==> config.mk <==
export PLATFORM = asap7
export DESIGN_NAME = branch_recovery_ctrl_flat
export DESIGN_NICKNAME = d
export VERILOG_FILES = /design/src/rtl/branch_recovery_ctrl_if.sv /design/src/rtl/branch_recovery_ctrl.sv /design/src/flat_wrapper.sv
export SDC_FILE = /design/constraint.sdc
export NUM_CORES = 1
export LEC_CHECK = 0
export ABC_AREA = 1
export BUFFER_PORTS_ARGS = -buffer_cell BUFx2_ASAP7_75t_R
export CORE_ASPECT_RATIO = 0.5
export CORE_MARGIN = 1.5
export CORE_UTILIZATION = 50
export CORNER = BC
export DETAILED_ROUTE_END_ITERATION = 8
export GPL_TIMING_DRIVEN = 0
export MAX_ROUTING_LAYER = M5
export PLACE_DENSITY_LB_ADDON = 0.1
export SYNTH_ARGS = -nofsm -noshare
export SYNTH_HDL_FRONTEND = slang
export SYNTH_SLANG_ARGS = --single-unit
==> constraint.sdc <==
# times in ps, capacitances in fF
create_clock -name clk -period 400 [get_ports clk]
set_input_delay 0 -clock clk [delete_from_list [all_inputs] [get_ports clk]]
set_output_delay 0 -clock clk [all_outputs]
set_load 1 [all_outputs]
==> src/rtl/branch_recovery_ctrl_if.sv <==
// Fetch/resolve handshake between the pipeline and the branch recovery controller.
// master = pipeline side, slave = branch_recovery_ctrl.
interface branch_recovery_ctrl_if;
   logic [31:0] fetch_pc;
   logic        predict_taken;
   logic        resolve_valid;
   logic [31:0] resolve_pc;
   logic        resolve_taken;
   logic        resolve_predicted;
   logic [31:0] resolve_target;
   logic        mistake;
   logic        flush;
   logic        pc_redirect_valid;
   logic [31:0] pc_redirect;
   logic        busy;

   modport master (
      output fetch_pc, resolve_valid, resolve_pc, resolve_taken, resolve_predicted, resolve_target,
      input  predict_taken, mistake, flush, pc_redirect_valid, pc_redirect, busy
   );

   modport slave (
      input  fetch_pc, resolve_valid, resolve_pc, resolve_taken, resolve_predicted, resolve_target,
      output predict_taken, mistake, flush, pc_redirect_valid, pc_redirect, busy
   );
endinterface

==> src/rtl/branch_recovery_ctrl.sv <==
// Bimodal branch predictor with misprediction recovery: one-cycle flush/redirect
// pulse followed by a refill window in which wrong-path resolutions are ignored.

// One 2-bit saturating counter of the predictor table.
module branch_recovery_ctr (
   input  logic       clk,
   input  logic       reset,
   input  logic       upd,
   input  logic       taken,
   output logic [1:0] cnt
);
   always_ff @(posedge clk) begin
      if (reset)                               cnt <= 2'b01;
      else if (upd &&  taken && cnt != 2'b11)  cnt <= cnt + 2'd1;
      else if (upd && !taken && cnt != 2'b00)  cnt <= cnt - 2'd1;
   end
endmodule

module branch_recovery_ctrl #(
   parameter int IDX_BITS      = 4,
   parameter int REFILL_CYCLES = 2
) (
   input  logic                  clk,
   input  logic                  reset,
   branch_recovery_ctrl_if.slave br
);
   localparam int ENTRIES = 1 << IDX_BITS;

   typedef enum logic [1:0] {IDLE = 2'd0, FLUSH = 2'd1, REFILL = 2'd2} state_t;

   state_t              state;
   logic [3:0]          refill_cnt;
   logic [31:0]         redirect;
   logic                mistake_q;
   logic                busy_q;
   logic [1:0]          ctr [ENTRIES];
   logic [IDX_BITS-1:0] fetch_idx;
   logic [IDX_BITS-1:0] upd_idx;
   logic                accept;
   logic                mispredict;
   logic                unused_pc_bits;

   assign fetch_idx  = br.fetch_pc[IDX_BITS+1:2];
   assign upd_idx    = br.resolve_pc[IDX_BITS+1:2];
   assign accept     = br.resolve_valid && (state == IDLE);
   assign mispredict = accept && (br.resolve_taken != br.resolve_predicted);

   assign unused_pc_bits = ^{br.fetch_pc[31:IDX_BITS+2], br.fetch_pc[1:0],
                             br.resolve_pc[31:IDX_BITS+2], br.resolve_pc[1:0]};

   // Lookup reads the counter before this edge's update lands, giving read-before-write.
   for (genvar i = 0; i < ENTRIES; i++) begin : g_ent
      branch_recovery_ctr u_ctr (
         .clk   (clk),
         .reset (reset),
         .upd   (accept && (upd_idx == IDX_BITS'(i))),
         .taken (br.resolve_taken),
         .cnt   (ctr[i])
      );
   end

   assign br.predict_taken = ctr[fetch_idx][1];

   always_ff @(posedge clk) begin
      if (reset) begin
         state      <= IDLE;
         refill_cnt <= '0;
         redirect   <= '0;
         mistake_q  <= 1'b0;
         busy_q     <= 1'b0;
      end else begin
         case (state)
            IDLE: if (mispredict) begin
               state     <= FLUSH;
               redirect  <= br.resolve_taken ? br.resolve_target : br.resolve_pc + 32'd4;
               mistake_q <= 1'b1;
               busy_q    <= 1'b1;
            end
            FLUSH: begin
               state      <= REFILL;
               refill_cnt <= 4'(REFILL_CYCLES);
               mistake_q  <= 1'b0;
            end
            REFILL: begin
               refill_cnt <= refill_cnt - 4'd1;
               if (refill_cnt == 4'd1) begin
                  state  <= IDLE;
                  busy_q <= 1'b0;
               end
            end
            default: state <= IDLE;
         endcase
      end
   end

   // mistake_q is high only during FLUSH, so all three strobes share it.
   assign br.mistake           = mistake_q;
   assign br.flush             = mistake_q;
   assign br.pc_redirect_valid = mistake_q;
   assign br.pc_redirect       = mistake_q ? redirect : 32'd0;
   assign br.busy              = busy_q;
endmodule

==> src/flat_wrapper.sv <==
// flat-port wrapper written by rule: the top's interface ports become plain ports
module branch_recovery_ctrl_flat 
#(
   parameter int IDX_BITS      = 4,
   parameter int REFILL_CYCLES = 2
)
  (clk, reset, br_fetch_pc, br_resolve_valid, br_resolve_pc, br_resolve_taken, br_resolve_predicted, br_resolve_target, br_predict_taken, br_mistake, br_flush, br_pc_redirect_valid, br_pc_redirect, br_busy);
  branch_recovery_ctrl_if br_i ();
  input  logic clk;
  input  logic reset;
  input wire logic [$bits(br_i.fetch_pc)-1:0] br_fetch_pc;
  input wire logic [$bits(br_i.resolve_valid)-1:0] br_resolve_valid;
  input wire logic [$bits(br_i.resolve_pc)-1:0] br_resolve_pc;
  input wire logic [$bits(br_i.resolve_taken)-1:0] br_resolve_taken;
  input wire logic [$bits(br_i.resolve_predicted)-1:0] br_resolve_predicted;
  input wire logic [$bits(br_i.resolve_target)-1:0] br_resolve_target;
  output wire logic [$bits(br_i.predict_taken)-1:0] br_predict_taken;
  output wire logic [$bits(br_i.mistake)-1:0] br_mistake;
  output wire logic [$bits(br_i.flush)-1:0] br_flush;
  output wire logic [$bits(br_i.pc_redirect_valid)-1:0] br_pc_redirect_valid;
  output wire logic [$bits(br_i.pc_redirect)-1:0] br_pc_redirect;
  output wire logic [$bits(br_i.busy)-1:0] br_busy;
  assign br_i.fetch_pc = br_fetch_pc;
  assign br_i.resolve_valid = br_resolve_valid;
  assign br_i.resolve_pc = br_resolve_pc;
  assign br_i.resolve_taken = br_resolve_taken;
  assign br_i.resolve_predicted = br_resolve_predicted;
  assign br_i.resolve_target = br_resolve_target;
  assign br_predict_taken = br_i.predict_taken;
  assign br_mistake = br_i.mistake;
  assign br_flush = br_i.flush;
  assign br_pc_redirect_valid = br_i.pc_redirect_valid;
  assign br_pc_redirect = br_i.pc_redirect;
  assign br_busy = br_i.busy;
  branch_recovery_ctrl #(.IDX_BITS(IDX_BITS), .REFILL_CYCLES(REFILL_CYCLES)) u_core (.clk(clk), .reset(reset), .br(br_i));
endmodule
* Word level (Yosys, flattened, before mapping)
Index checks and enable logic that the tools add are counted.
** Storage, ports and cells
- Register bits :: 72
- Input bits :: 101
- Logic and storage cells :: 263
- Output and inout bits :: 37
** Operators by class
- $lt $le $gt $ge :: 1
- Bitwise gates (word level) :: 1
- Mux-type cells :: 45
- Add/sub/neg operators :: 34
- Eq/ne operators :: 37
- Reductions and logical operators :: 124
** Operators by type and width (number)
- $logic_and A1 B1 Y1 :: 82
- $mux W2 :: 36
- $reduce_bool A2 Y1 :: 35
- $mux W32 :: 2
- $add A2 B1 Y2 const B :: 16
- $add A32 B3 Y32 const B :: 1
- $eq A4 B4 Y1 const B :: 8
- $ne A2 B2 Y1 const B :: 16
- $sub A2 B1 Y2 const B :: 16
- $eq A4 B3 Y1 const B :: 4
- $bmux W2 S4 :: 1
- $eq A4 B1 Y1 const B :: 2
- $eq A4 B2 Y1 const B :: 2
- $pmux W4 S2 :: 1
- $pmux W2 S3 :: 1
- $reduce_and A2 Y1 :: 3
- $ge A5 B5 Y1 const B :: 1
- $not A4 Y5 :: 1
- $logic_not A4 Y1 :: 1
- $ne A2 B1 Y1 const B :: 2
- $pmux W1 S2 :: 2
- $sub A4 B1 Y4 const B :: 1
- $reduce_and A3 Y1 :: 1
- $eq A2 B1 Y1 const B :: 1
- 5 further kinds :: 6

* Depth between registers and ports, before layout
Gate-level depths: netlist of the first run.
- Depth after elaboration :: 7
- Mapped depth :: 9
- Depth with buffers taken out :: 9

* Cells and area by module
A second synthesis of the first run with hierarchy kept.
** Unflattened totals
- Cell total of the unflattened synthesis :: 731
- Area, all modules :: 83.952 um^2
** Modules (own cells, without submodules)
- branch_recovery_ctrl :: seq. area each 11.664 um^2, times used 1, area an instance 51.759 um^2, cells an instance 475
- branch_recovery_ctr :: seq. area each 0.583 um^2, times used 16, area an instance 2.012 um^2, cells an instance 16

* Least setup slack after synthesis of the first run
OpenSTA, ideal clock, no wires.
- Path kind :: register to register
- Start :: register u_core.state[0]
- End :: register u_core.redirect[1]
- Clock period less this slack :: 180.0 ps
- Setup time :: 15.2 ps
- Cell stages (with the launch flop) :: 9
- Data required time :: 384.8 ps
- Setup slack :: 220.0 ps
- Buffers on the path :: 2
- Arrival time :: 164.8 ps
- Cells stage by stage :: DFFHQNx1 > AND3x1 > INVx2 > NOR2x1 > INVx1 > BUFx6f > BUFx6f > NAND2x1 > OA211x2
** Between the ends
- Longest elaborated chain between the ends :: 4
** Ends and longest elaborated chain
- start: declaration :: RTL line branch_recovery_ctrl.sv:31 : state_t state;
- start signal: assignment :: RTL line branch_recovery_ctrl.sv:66 : state <= IDLE;
- start signal: assignment :: RTL line branch_recovery_ctrl.sv:74 : state <= FLUSH;
- start signal: assignment :: RTL line branch_recovery_ctrl.sv:80 : state <= REFILL;
- $logic_not A2 Y1 (*) :: RTL line branch_recovery_ctrl.sv:45, branch_recovery_ctrl.sv:72
- $logic_and A1 B1 Y1 :: RTL line branch_recovery_ctrl.sv:45 : assign accept = br.resolve_valid && (state == IDLE);
- $logic_and A1 B1 Y1 :: RTL line branch_recovery_ctrl.sv:46 : assign mispredict = accept && (br.resolve_taken != br.resolve_predicted);
- $reduce_and A2 Y1 (no source line) (*)
- end signal: assignment :: RTL line branch_recovery_ctrl.sv:75 : redirect <= br.resolve_taken ? br.resolve_target : br.resolve_pc + 32'd4;
- end: declaration :: RTL line branch_recovery_ctrl.sv:33 : logic [31:0] redirect;
Mark *: on every way between the ends. The rest lies on a longest branch, timed or not.
A chain may end at the register's enable or synchronous reset.

* Final worst setup path of the first run
- Start :: register u_core.state[0]
- End :: register u_core.redirect[25]
The elaborated chain is that of the path after synthesis.

==> flow_metrics.py, run 1 <==
metrics = {
    "run_status": {
        "outcome": "completed",
    },
    "power_and_ir_drop": {
        "switching_power_uw": 223.1,
        "switching_share_pct": 28.19,
        "comb_power_share_pct": 26.6,
        "clockPowerShare_pct": 34.8,
        "power.density_mw_per_mm2": 8041,
        "p_leak_uw": 0.06240,
        "pwr-share-seq_pct": 38.6,
        "internal-power_uw": 568.2,
        "ir_drop_uv": 2073,
    },
    "setup_path": {
        "end_kind": "flip-flop",
        "rr_endpoint": "u_core.redirect[25]",
        "cp.required_ps": 441,
        "crit_fanout": 10,
        "criticalPathCategory": "reg -> reg",
        "timing.rr.start": "u_core.state[0]",
        "arrival_ps": 279,
        "rrSetupSlack_ps": 162,
        "reg2regPathDepth": 11,
        "crit_path_start_kind": "flip-flop",
    },
    "drt": {
        "wl_um": 1867,
        "drt_iter0_markers": 89,
        "drc": 0,
        "routedWlPerCell_um": 1.888,
        "ant_nets": 0,
        "num_vias": 6523,
        "dr.pass1.iters": 4,
        "via_per_inst": 6.596,
    },
    "final_layout": {
        "multiInputGateArea_um2": 49.13,
        "antenna_cells": 0,
        "nets": 1023,
        "drive_above_1_share_pct": 46.82,
        "seq_area_um2": 21.00,
        "syn2layout_area_growth_pct": 29.56,
        "fill_cells": 829,
    },
    "clock_network": {
        "cts_resized": 0,
        "clockRootBuffer": "BUFx4",
        "clock_latency_ps": 48,
        "cts_tree": "done",
        "hold_buffers": 141,
        "cts.sinks": 72,
        "post-cts-setup-buffers": 0,
        "cts_buffers": 9,
        "cts-htree-levels": 3,
        "path_clk_slew_ps": 19,
        "clockBufferDepth": 2,
    },
    "floorplan": {
        "rows": 31,
        "die_h_um": 11.72,
        "dieArea_um2": 239.4,
        "io_pins": 138,
        "core_area_um2": 145.5,
        "initial_core_util_pct": 52.19,
        "die_w_um": 20.43,
    },
    "yosys": {
        "synthXorXnorAreaFrac_pct": 2.322,
        "syn_inst": 663,
        "ys_ff_latch": 72,
        "synth-compound-area-share_pct": 30.42,
        "ys_types": 30,
        "netlist_area_um2": 75.96,
        "synth_comb_area_leader": "simple AND/OR/NAND/NOR gates",
        "ys_warn_count": 1,
        "synth-adder-area-share_pct": 1.382,
        "synthSimpleGateAreaFrac_pct": 30.56,
        "avgSynthCellArea_um2": 0.1146,
        "syn_nets": 764,
        "ys_seq_area_share_pct": 27.64,
    },
    "global_routing": {
        "grt_pass1_vias": 6480,
        "overflow": 0,
        "grt_max_degree": 13,
        "grt_usage_pct": 12.44,
        "grt_pass1_wl_um": 2969,
    },
    "timing": {
        "skew_ps": 3.454,
        "final.min_clock_period_ps": 237.9,
        "max_slew_margin_pct": 81.88,
        "hold_viol_final": 0,
        "slew_violations": 0,
        "tightest_slew_ps": 57.99,
        "fin_ws_ps": 162.1,
        "setup_tns_ps": 0,
        "finalCritPeriodShare_pct": 59.47,
        "fmax_ghz": 4.204,
        "rsz0062_at_grt": "no",
        "finalSetupViolations": 0,
    },
    "place": {
        "place_ws_ps": 202.9,
        "dp_hpwl_um": 1384,
        "port_buffers": 107,
        "place.gp.congestion": 0.6241,
    },
    "min_path": {
        "min_to": "u_core.redirect[23]",
        "hp-class": "in -> reg",
        "min_path_cells": 5,
        "hp-start": "br_resolve_pc[23]",
    },
    "job": {
        "maxCapViolCount": 0,
    },
}
==> cell usage in the layout (no fill, tap or decap) <==
master	n
BUFx2	268
AND2x2	29
BUFx12	2
OA211x2	13
BUFx3	4
XOR2x2	1
MAJx2	8
NOR3x1	1
BUFx24	2
BUFx4f	4
OAI21x1	41
INVx1	64
NOR2x1	83
AOI221x1	3
NOR2x2	5
DFFHQNx1	72
AOI211x1	5
AND4x1	1
NAND2x1	89
INVx3	1
BUFx6f	4
NAND2x2	5
OA21x2	51
AO21x1	77
BUFx4	9
AND3x1	23
OR2x2	14
OR4x1	1
XNOR2x2	10
NAND3x1	3
AOI21x1	29
OR3x1	1
INVx2	1
BUFx5	3
==> cells by family (layout without fill, tap and decap cells) <==
family                     Yosys count  after routing
and+or+nand+nor                    255            255
AOI/OAI and AO/OA                  219            219
buffers and inverters               98            362
DFF                                 72             72
xor gates and xnor gates            11             11
adders and majority gates            8              8
==> worst max-delay path by stage <==
stage                          from                   to  slack (ps)
floorplan           u_core.state[0]   u_core.redirect[1]         220
global placement    u_core.state[0]  u_core.redirect[23]         204
detailed placement  u_core.state[0]  u_core.redirect[19]         203
CTS                 u_core.state[0]  u_core.redirect[25]         167
global route        u_core.state[0]  u_core.redirect[25]         155
finish              u_core.state[0]  u_core.redirect[25]         162
==> metal layers <==
metal / track usage [%] / part of all wire (%) / up-vias / wire length (um)
M7: - / 0 / - / 0
M6: - / 0 / 0 / 0
M5: 3.073 / 5.6 / 0 / 105
M4: 2.453 / 8.6 / 89 / 160
M3: 19.15 / 46 / 321 / 857
M2: 21.73 / 40 / 3418 / 744
M1: - / - / 2695 / -
==> sequential cells by signal (all words and copies together) (netlist names) <==
register,flops
u_core.state,2
u_core.br.busy,1
u_core.br.flush,1
u_core.redirect,32
u_core.refill_cnt,4
u_core.g_ent.u_ctr.cnt,32
==> synth_stat cells, drive strengths merged <==
| library cell | number | area (um^2) |
|---|---|---|
| AND2 | 29 | 2.537 |
| AND3 | 23 | 2.012 |
| AND4 | 1 | 0.1021 |
| AO21 | 77 | 6.736 |
| AOI21 | 29 | 3.383 |
| AOI211 | 5 | 0.8748 |
| AOI221 | 3 | 0.6124 |
| BUF | 33 | 2.974 |
| DFFHQN | 72 | 21.00 |
| INV | 65 | 2.858 |
| MAJ | 8 | 1.050 |
| NAND2 | 94 | 8.515 |
| NAND3 | 3 | 0.4811 |
| NOR2 | 88 | 7.990 |
| NOR3 | 1 | 0.1604 |
| OA21 | 51 | 5.205 |
| OA211 | 13 | 1.516 |
| OAI21 | 41 | 4.782 |
| OR2 | 14 | 1.225 |
| OR3 | 1 | 0.08748 |
| OR4 | 1 | 0.1021 |
| XNOR2 | 10 | 1.604 |
| XOR2 | 1 | 0.1604 |
==> final cells by class <==
cell class	count	share of cell area, %
Inverter	65	2.904
Tap cell	62	1.837
Multi-Input combinational cell	493	49.93
Buffer	33	3.022
Timing Repair Buffer	248	18.37
Clock inverter	1	0.07407
Sequential cell	72	21.33
Clock buffer	15	2.533
==> critical path, cell delays in order, from the launching register on <==
cell	delay (ps)
DFFHQNx1	49
AND3x1	33
INVx2	11
NOR2x1	10
BUFx3	21
BUFx3	23
OA21x2	19
BUFx2	14
OAI21x1	7
BUFx2	14
AOI21x1	8
BUFx2	16
==> power groups by stage <==
stage	sequential (uW)	clock (uW)	combinational (uW)
4_1_cts	305	276	209
6_report	305	275	210
2_1_floorplan	315	0	132
3_5_place_dp	316	0	174
3_3_place_gp	316	0	173
5_1_grt	306	284	220
==> through the flow <==
stage | cell area, um^2 | total power, uW | cells | utilization [%] | hold slack (ps)
6_report | 98.42 | 791.3 | 989 | 67.62 | 1.446
5_1_grt | 98.42 | 810.1 | 989 | 67.62 | 0.6704
4_1_cts | 98.42 | 790.6 | 989 | 67.62 | 0.05769
3_5_place_dp | 85.57 | 489.5 | 832 | 58.80 | 18.85
3_3_place_gp | 85.57 | 488.4 | 832 | 58.80 | 18.46
2_1_floorplan | 75.96 | 446.4 | 663 | - | 4.990
No activity file was read; power rests on OpenSTA's default activity.
==> inputs of run 2 (changes only) <==
==> constraint.sdc (replaced) <==
# times in ps, capacitances in fF
create_clock -name clk -period 200 [get_ports clk]
set_input_delay 0 -clock clk [delete_from_list [all_inputs] [get_ports clk]]
set_output_delay 0 -clock clk [all_outputs]
set_load 1 [all_outputs]
==> run 2 against run 1 <==
  * Routed wire length rose by 0.86%
  * First-iteration DRC count fell by 2.2%
  * Via count rose by 0.86%
  * Largest cell class unchanged
  * Critical path type unchanged
==> flow_metrics.py, run 2 (same netlist as run 1, synthesis figures left out) <==
metrics = {
    "drt": {
        "wl_m2_um": 761,
        "drc": 0,
        "m4WireLength_um": 154,
        "via_per_inst": 6.652,
        "num_vias": 6579,
        "routedWlPerCell_um": 1.904,
        "drt_iter0_markers": 87,
        "dr.pass1.iters": 4,
        "wl_m3_um": 869,
        "wl_um": 1883,
        "ant_nets": 0,
    },
    "timing": {
        "max_slew_margin_pct": 81.85,
        "fmax_ghz": 5.312,
        "slew_violations": 0,
        "setup_tns_ps": 0,
        "finalSetupViolations": 0,
        "fin_ws_ps": 11.75,
        "skew_ps": 3.234,
        "rsz0062_at_grt": "no",
        "tightest_slew_ps": 58.07,
        "final.min_clock_period_ps": 188.2,
        "hold_viol_final": 0,
        "finalCritPeriodShare_pct": 94.12,
    },
    "run_status": {
        "outcome": "completed",
    },
    "power_and_ir_drop": {
        "pwr-share-seq_pct": 38.8,
        "ir_drop_uv": 4049,
        "switching_share_pct": 28.11,
        "switching_power_uw": 442.6,
        "p_leak_uw": 0.06191,
        "clockPowerShare_pct": 34.8,
        "power.density_mw_per_mm2": 16000,
        "internal-power_uw": 1132,
        "comb_power_share_pct": 26.5,
    },
    "clock_network": {
        "clock_latency_ps": 48,
        "clockRootBuffer": "BUFx4",
        "cts_buffers": 9,
        "clockBufferDepth": 2,
        "path_clk_slew_ps": 21,
        "cts.sinks": 72,
        "cts-htree-levels": 3,
        "cts_tree": "done",
    },
    "final_layout": {
        "drive_above_1_share_pct": 46.93,
        "fill_cells": 796,
        "syn2layout_area_growth_pct": 29.60,
        "mostFrequentLayoutCell": "BUFx2",
        "final_cell_mix": "BUFx2, NAND2x1, NOR2x1, AO21x1, DFFHQNx1",
        "top_regs": "u_core.g_ent.u_ctr.cnt: 32 flops, u_core.redirect: 32 flops, u_core.refill_cnt: 4 flops",
        "antenna_cells": 0,
        "nets": 1023,
    },
    "global_routing": {
        "m2_usage_pct": 21.85,
        "grt_usage_pct": 12.49,
        "grt.busiest_layer": "M2",
        "grt_pass1_wl_um": 2995,
        "overflow": 0,
        "grt_max_degree": 13,
        "use_m4_pct": 2.453,
        "use_m3_pct": 19.36,
        "grt_pass1_vias": 6508,
    },
    "floorplan": {
        "die_h_um": 11.72,
        "initial_core_util_pct": 52.19,
        "dieArea_um2": 239.4,
        "die_w_um": 20.43,
        "io_pins": 138,
        "rows": 31,
        "core_area_um2": 145.5,
    },
    "setup_path": {
        "end_kind": "flip-flop",
        "arrival_ps": 224,
        "crit_fanout": 10,
        "criticalPathCategory": "reg -> reg",
        "cp.required_ps": 236,
        "crit_path_start_kind": "flip-flop",
    },
    "job": {
        "maxCapViolCount": 0,
    },
    "place": {
        "place.gp.congestion": 0.6241,
        "place_ws_ps": 2.882,
        "port_buffers": 107,
        "dp_hpwl_um": 1384,
    },
    "min_path": {
        "hp-class": "in -> reg",
    },
}
run 2: cell count changes in the layout (fill, tap and decap cells not counted):
| cell | previous run | this run |
|---|---|---|
| AND3x1 | 23 | 22 |
| BUFx3 | 4 | 5 |
| BUFx2 | 268 | 267 |
| AND3x2 | 0 | 1 |
run 2: critical path, stage by stage, from the launching register on:
cell and delay [ps]:
DFFHQNx1 41, AND3x2 29, INVx2 9, NOR2x1 10
BUFx3 21, BUFx3 23, OA21x2 20, OAI21x1 9
AOI21x1 9
run 2: stage by stage:
step | hold slack, ps | power [uW] | cells | area (um^2) | utilization (%)
floorplan | 4.990 | 892.7 | 663 | 75.96 | -
global placement | 18.46 | 976.8 | 832 | 85.57 | 58.80
detailed placement | 18.85 | 979.0 | 832 | 85.57 | 58.80
CTS | 0.0004163 | 1575 | 988 | 98.34 | 67.57
global route | 0.4302 | 1614 | 989 | 98.44 | 67.64
finish | 0.9295 | 1575 | 989 | 98.44 | 67.64
run 2: what timing repair did:
item	in CTS	in global routing
setup buffers	0	1
hold buffers	140	0
setup endpoints to repair	0	6
endpoints found under the hold margin	47	0
gates resized for setup	0	1
run 2: worst paths after layout:
path                                             to  slack, ps  cells after the start                start
worst min register to register  u_core.redirect[10]         41                      1  u_core.redirect[10]
worst max-delay path            u_core.redirect[23]         12                      8      u_core.state[1]
worst min-delay path            u_core.redirect[15]        0.9                      5    br_resolve_pc[15]
worst max register to register  u_core.redirect[23]         12                      8      u_core.state[1]
run 2: area by class of cell:
class / instances / area [um^2] / area share [%]
buffer: 33 / 2.974 / 3.021
clock buffer: 15 / 2.493 / 2.533
clock inverter: 1 / 0.07290 / 0.07405
inverter: 65 / 2.858 / 2.903
multi-input combinational: 493 / 49.15 / 49.93
sequential: 72 / 21.00 / 21.33
tap: 62 / 1.808 / 1.836
timing repair buffer: 248 / 18.09 / 18.38
run 2: per-layer routing:
layer | vias up | part of all wire, %
M1 | 2695 | -
M2 | 3469 | 40
M3 | 320 | 46
M4 | 95 | 8.2
M5 | 0 | 5.2
M6 | 0 | 0
M7 | - | 0
run 2: power by group through the flow:
stage | logic (uW) | registers, uW | clock network (uW)
2_1_floorplan | 264 | 629 | 0
3_3_place_gp | 345 | 631 | 0
3_5_place_dp | 347 | 632 | 0
4_1_cts | 413 | 611 | 552
5_1_grt | 434 | 612 | 568
6_report | 417 | 610 | 548
==> inputs of run 3 (changes only) <==
--- a/config.mk
+++ b/config.mk
@@ -17,4 +17,6 @@
 export PLACE_DENSITY_LB_ADDON = 0.1
 export SYNTH_ARGS = -nofsm -noshare
 export SYNTH_HDL_FRONTEND = slang
+export SYNTH_HIERARCHICAL = 1
+export SYNTH_MINIMUM_KEEP_SIZE = 0
 export SYNTH_SLANG_ARGS = --single-unit
==> run 3 against run 2 <==
  * Combinational power rose by 1%
  * Clock power rose by 4.7%
  * Core utilization fell by 1.3 points
  * Setup slack got worse by 8.2 ps
  * Global-route usage fell by 0.24 points
  * Highest routed layer unchanged
  * Via count rose by 5.0%
  * Sequential power rose by 0.7%
  * Routed wire length rose by 7.1%
  * Count of clock-buffer cells in the layout fell by 1
  * Synthesized cell count rose by 10%
  * Register-to-register slack got worse by 8 ps
==> flow_metrics.py, run 3 <==
metrics = {
    "run_status": {
        "outcome": "completed",
    },
    "min_path": {
        "hp-start": "reset",
        "min_path_cells": 3,
        "min_to": "u_core/g_ent[10].u_ctr/cnt[0]",
        "hp-class": "in -> reg",
    },
    "floorplan": {
        "die_h_um": 12.16,
        "io_pins": 138,
        "initial_core_util_pct": 51.47,
        "dieArea_um2": 259.4,
        "core_area_um2": 163.1,
        "die_w_um": 21.33,
        "rows": 33,
    },
    "yosys": {
        "ys_warn_count": 49,
        "ys_ff_latch": 72,
        "synth-compound-area-share_pct": 29.12,
        "syn_inst": 731,
        "syn_nets": 832,
        "ys_seq_area_share_pct": 25.01,
        "synthXorXnorAreaFrac_pct": 2.119,
        "avgSynthCellArea_um2": 0.1148,
        "synth_comb_area_leader": "simple AND/OR/NAND/NOR gates",
        "synth_top_cell_area_share_pct": 25.01,
        "ys_types": 29,
        "netlist_area_um2": 83.95,
        "ys_top_cells_by_count": "INVx1, NAND2x1, NOR2x1",
        "yosys-top-cells-area": "DFFHQNx1, NAND2x1, NOR2x1, OAI21x1, AOI21x1",
        "yosysMostFrequentCell": "INVx1",
        "synth-adder-area-share_pct": 0,
        "async_flop_share_pct": 0,
        "synth_ff_type": "DFFHQNx1",
        "synthSimpleGateAreaFrac_pct": 33.92,
        "yosysTopAreaCell": "DFFHQNx1",
    },
    "setup_path": {
        "rr_endpoint": "u_core/redirect[22]",
        "crit_fanout": 10,
        "arrival_ps": 234,
        "timing.rr.start": "u_core/state[0]",
        "crit_path_start_kind": "flip-flop",
        "cp.required_ps": 238,
        "startpoint": "u_core/state[0]",
        "reg2regPathDepth": 8,
        "end_kind": "flip-flop",
        "criticalPathCategory": "reg -> reg",
        "rrSetupSlack_ps": 4,
    },
    "place": {
        "dp_cells": 904,
        "dp_hpwl_um": 1506,
        "place.gp.congestion": 0.6592,
        "port_buffers": 107,
    },
    "timing": {
        "max_slew_margin_pct": 60.19,
        "slew_violations": 0,
        "hold_viol_final": 0,
        "finalSetupViolations": 0,
        "skew_ps": 3.338,
        "tightest_slew_ps": 127.4,
        "finalCritPeriodShare_pct": 98.23,
        "final.min_clock_period_ps": 196.5,
        "fmax_ghz": 5.090,
        "setup_tns_ps": 0,
    },
    "global_routing": {
        "grt_usage_pct": 12.25,
        "overflow": 0,
        "grt_pass1_vias": 6700,
        "grt.busiest_layer": "M2",
        "grt_pass1_wl_um": 3188,
        "m2_usage_pct": 21.05,
        "use_m4_pct": 2.484,
        "use_m3_pct": 19.48,
        "grt_max_degree": 38,
    },
    "final_layout": {
        "finalNonFillerCells": 1055,
        "final_cell_mix": "BUFx2, NAND2x1, NOR2x1, INVx1, DFFHQNx1",
        "nets": 1085,
        "fill_cells": 905,
        "mostFrequentLayoutCell": "BUFx2",
        "drive_above_1_share_pct": 50.05,
        "final_core_util_pct": 66.38,
        "top_regs": "u_core/g_ent.u_ctr/cnt: 32 flops, u_core/redirect: 32 flops, u_core/refill_cnt: 4 flops",
        "syn2layout_area_growth_pct": 28.97,
        "antenna_cells": 0,
    },
    "clock_network": {
        "clockBufferDepth": 2,
        "cts.sinks": 72,
        "cts_tree": "done",
        "clockRootBuffer": "BUFx4",
        "clock_latency_ps": 48,
        "cts-htree-levels": 3,
        "path_clk_slew_ps": 20,
        "cts_buffers": 9,
    },
    "power_and_ir_drop": {
        "ir_drop_uv": 5268,
        "p_total_uw": 1610,
        "p_leak_uw": 0.07060,
        "power.density_mw_per_mm2": 14870,
    },
    "drt": {
        "wl_m3_um": 975,
        "m4WireLength_um": 159,
        "wl_um": 2017,
        "num_vias": 6909,
        "drt_iter0_markers": 67,
        "ant_nets": 0,
        "drc": 0,
        "wl_m2_um": 798,
        "routedWlPerCell_um": 1.912,
        "via_per_inst": 6.549,
        "dr.pass1.iters": 4,
    },
    "job": {
        "maxCapViolCount": 0,
    },
}
[run 3: cell types whose count changed after synthesis, moves of 8 or more]
cell | before | now
INVx4 | 0 | 16
NOR2x2 | 5 | 19
OAI21x1 | 41 | 56
AOI21x1 | 29 | 46
OA21x2 | 51 | 37
AO21x2 | 0 | 16
NAND2x2 | 5 | 34
AO21x1 | 77 | 32
AOI211x1 | 5 | 16
AND2x2 | 29 | 12
INVx1 | 64 | 91
INVx2 | 1 | 17
MAJx2 | 8 | 0
[run 3: area by class of cell]
type                            count  area [um^2]  share of cell area (%)
Multi-Input combinational cell    511        56.29                   51.99
Sequential cell                    72        21.00                   19.39
Clock buffer                       14        2.493                   2.303
Timing Repair Buffer              242        17.77                   16.42
Inverter                          124        6.619                   6.114
Tap cell                           66        1.925                   1.778
Clock inverter                      2       0.2187                  0.2020
Buffer                             24        1.954                   1.804
[run 3: cell families (layout without fill, tap and decap cells)]
logic type                count (synthesis)  after routing
DFF                                      72             72
and+or+nand+nor                         284            284
xor gates and xnor gates                 11             11
buffers and inverters                   148            406
AOI/OAI and AO/OA                       216            216
[run 3: critical path: stages (launching register included)]
cell and delay (ps):
DFFHQNx1 47, INVx1 8, OR3x2 30, BUFx6f 16
NOR2x2 15, BUFx3 25, OA21x2 20, OAI21x1 10
AOI21x1 9
[run 3: metrics by stage]
stage	setup WS [ps]	hold WS [ps]	area, um^2
6_report	3.542	2.062	108.3
5_1_grt	-0.9339	0.1393	108.3
4_1_cts	0.6715	0.2490	107.1
3_3_place_gp	-20.59	18.65	93.82
3_5_place_dp	-20.38	18.59	93.82
2_1_floorplan	-0.6788	2.397	84.10
[run 3: worst max path at each step]
| stage | slack, ps | endpoint | cells after the start |
|---|---|---|---|
| 2_1_floorplan | -0.7 | u_core/g_ent[0].u_ctr/cnt[0] | 9 |
| 3_3_place_gp | -21 | u_core/redirect[9] | 7 |
| 3_5_place_dp | -20 | u_core/redirect[0] | 7 |
| 4_1_cts | 0.7 | u_core/redirect[0] | 7 |
| 5_1_grt | -0.9 | u_core/redirect[0] | 8 |
| 6_report | 4 | u_core/redirect[22] | 8 |
[run 3: metal layers]
layer	up-vias	part of all wire [%]
M2	3663	40
M7	-	0
M5	0	4.2
M4	79	7.9
M1	2835	-
M3	332	48
M6	0	0
[run 3: power by group]
part | internal, uW | switching (uW)
clock network | 349 | 225
logic | 200 | 222
registers | 586 | 27.5
total | 1130 | 475
[run 3: repair_timing]
item / 4_1_cts / 5_1_grt
cloned: 0 / 0
hold buffers: 127 / 3
endpoints found under the hold margin: 35 / 3
resized for setup: 17 / 23
pin swaps: 1 / 3
setup buffers: 0 / 5
setup endpoints to repair: 25 / 39
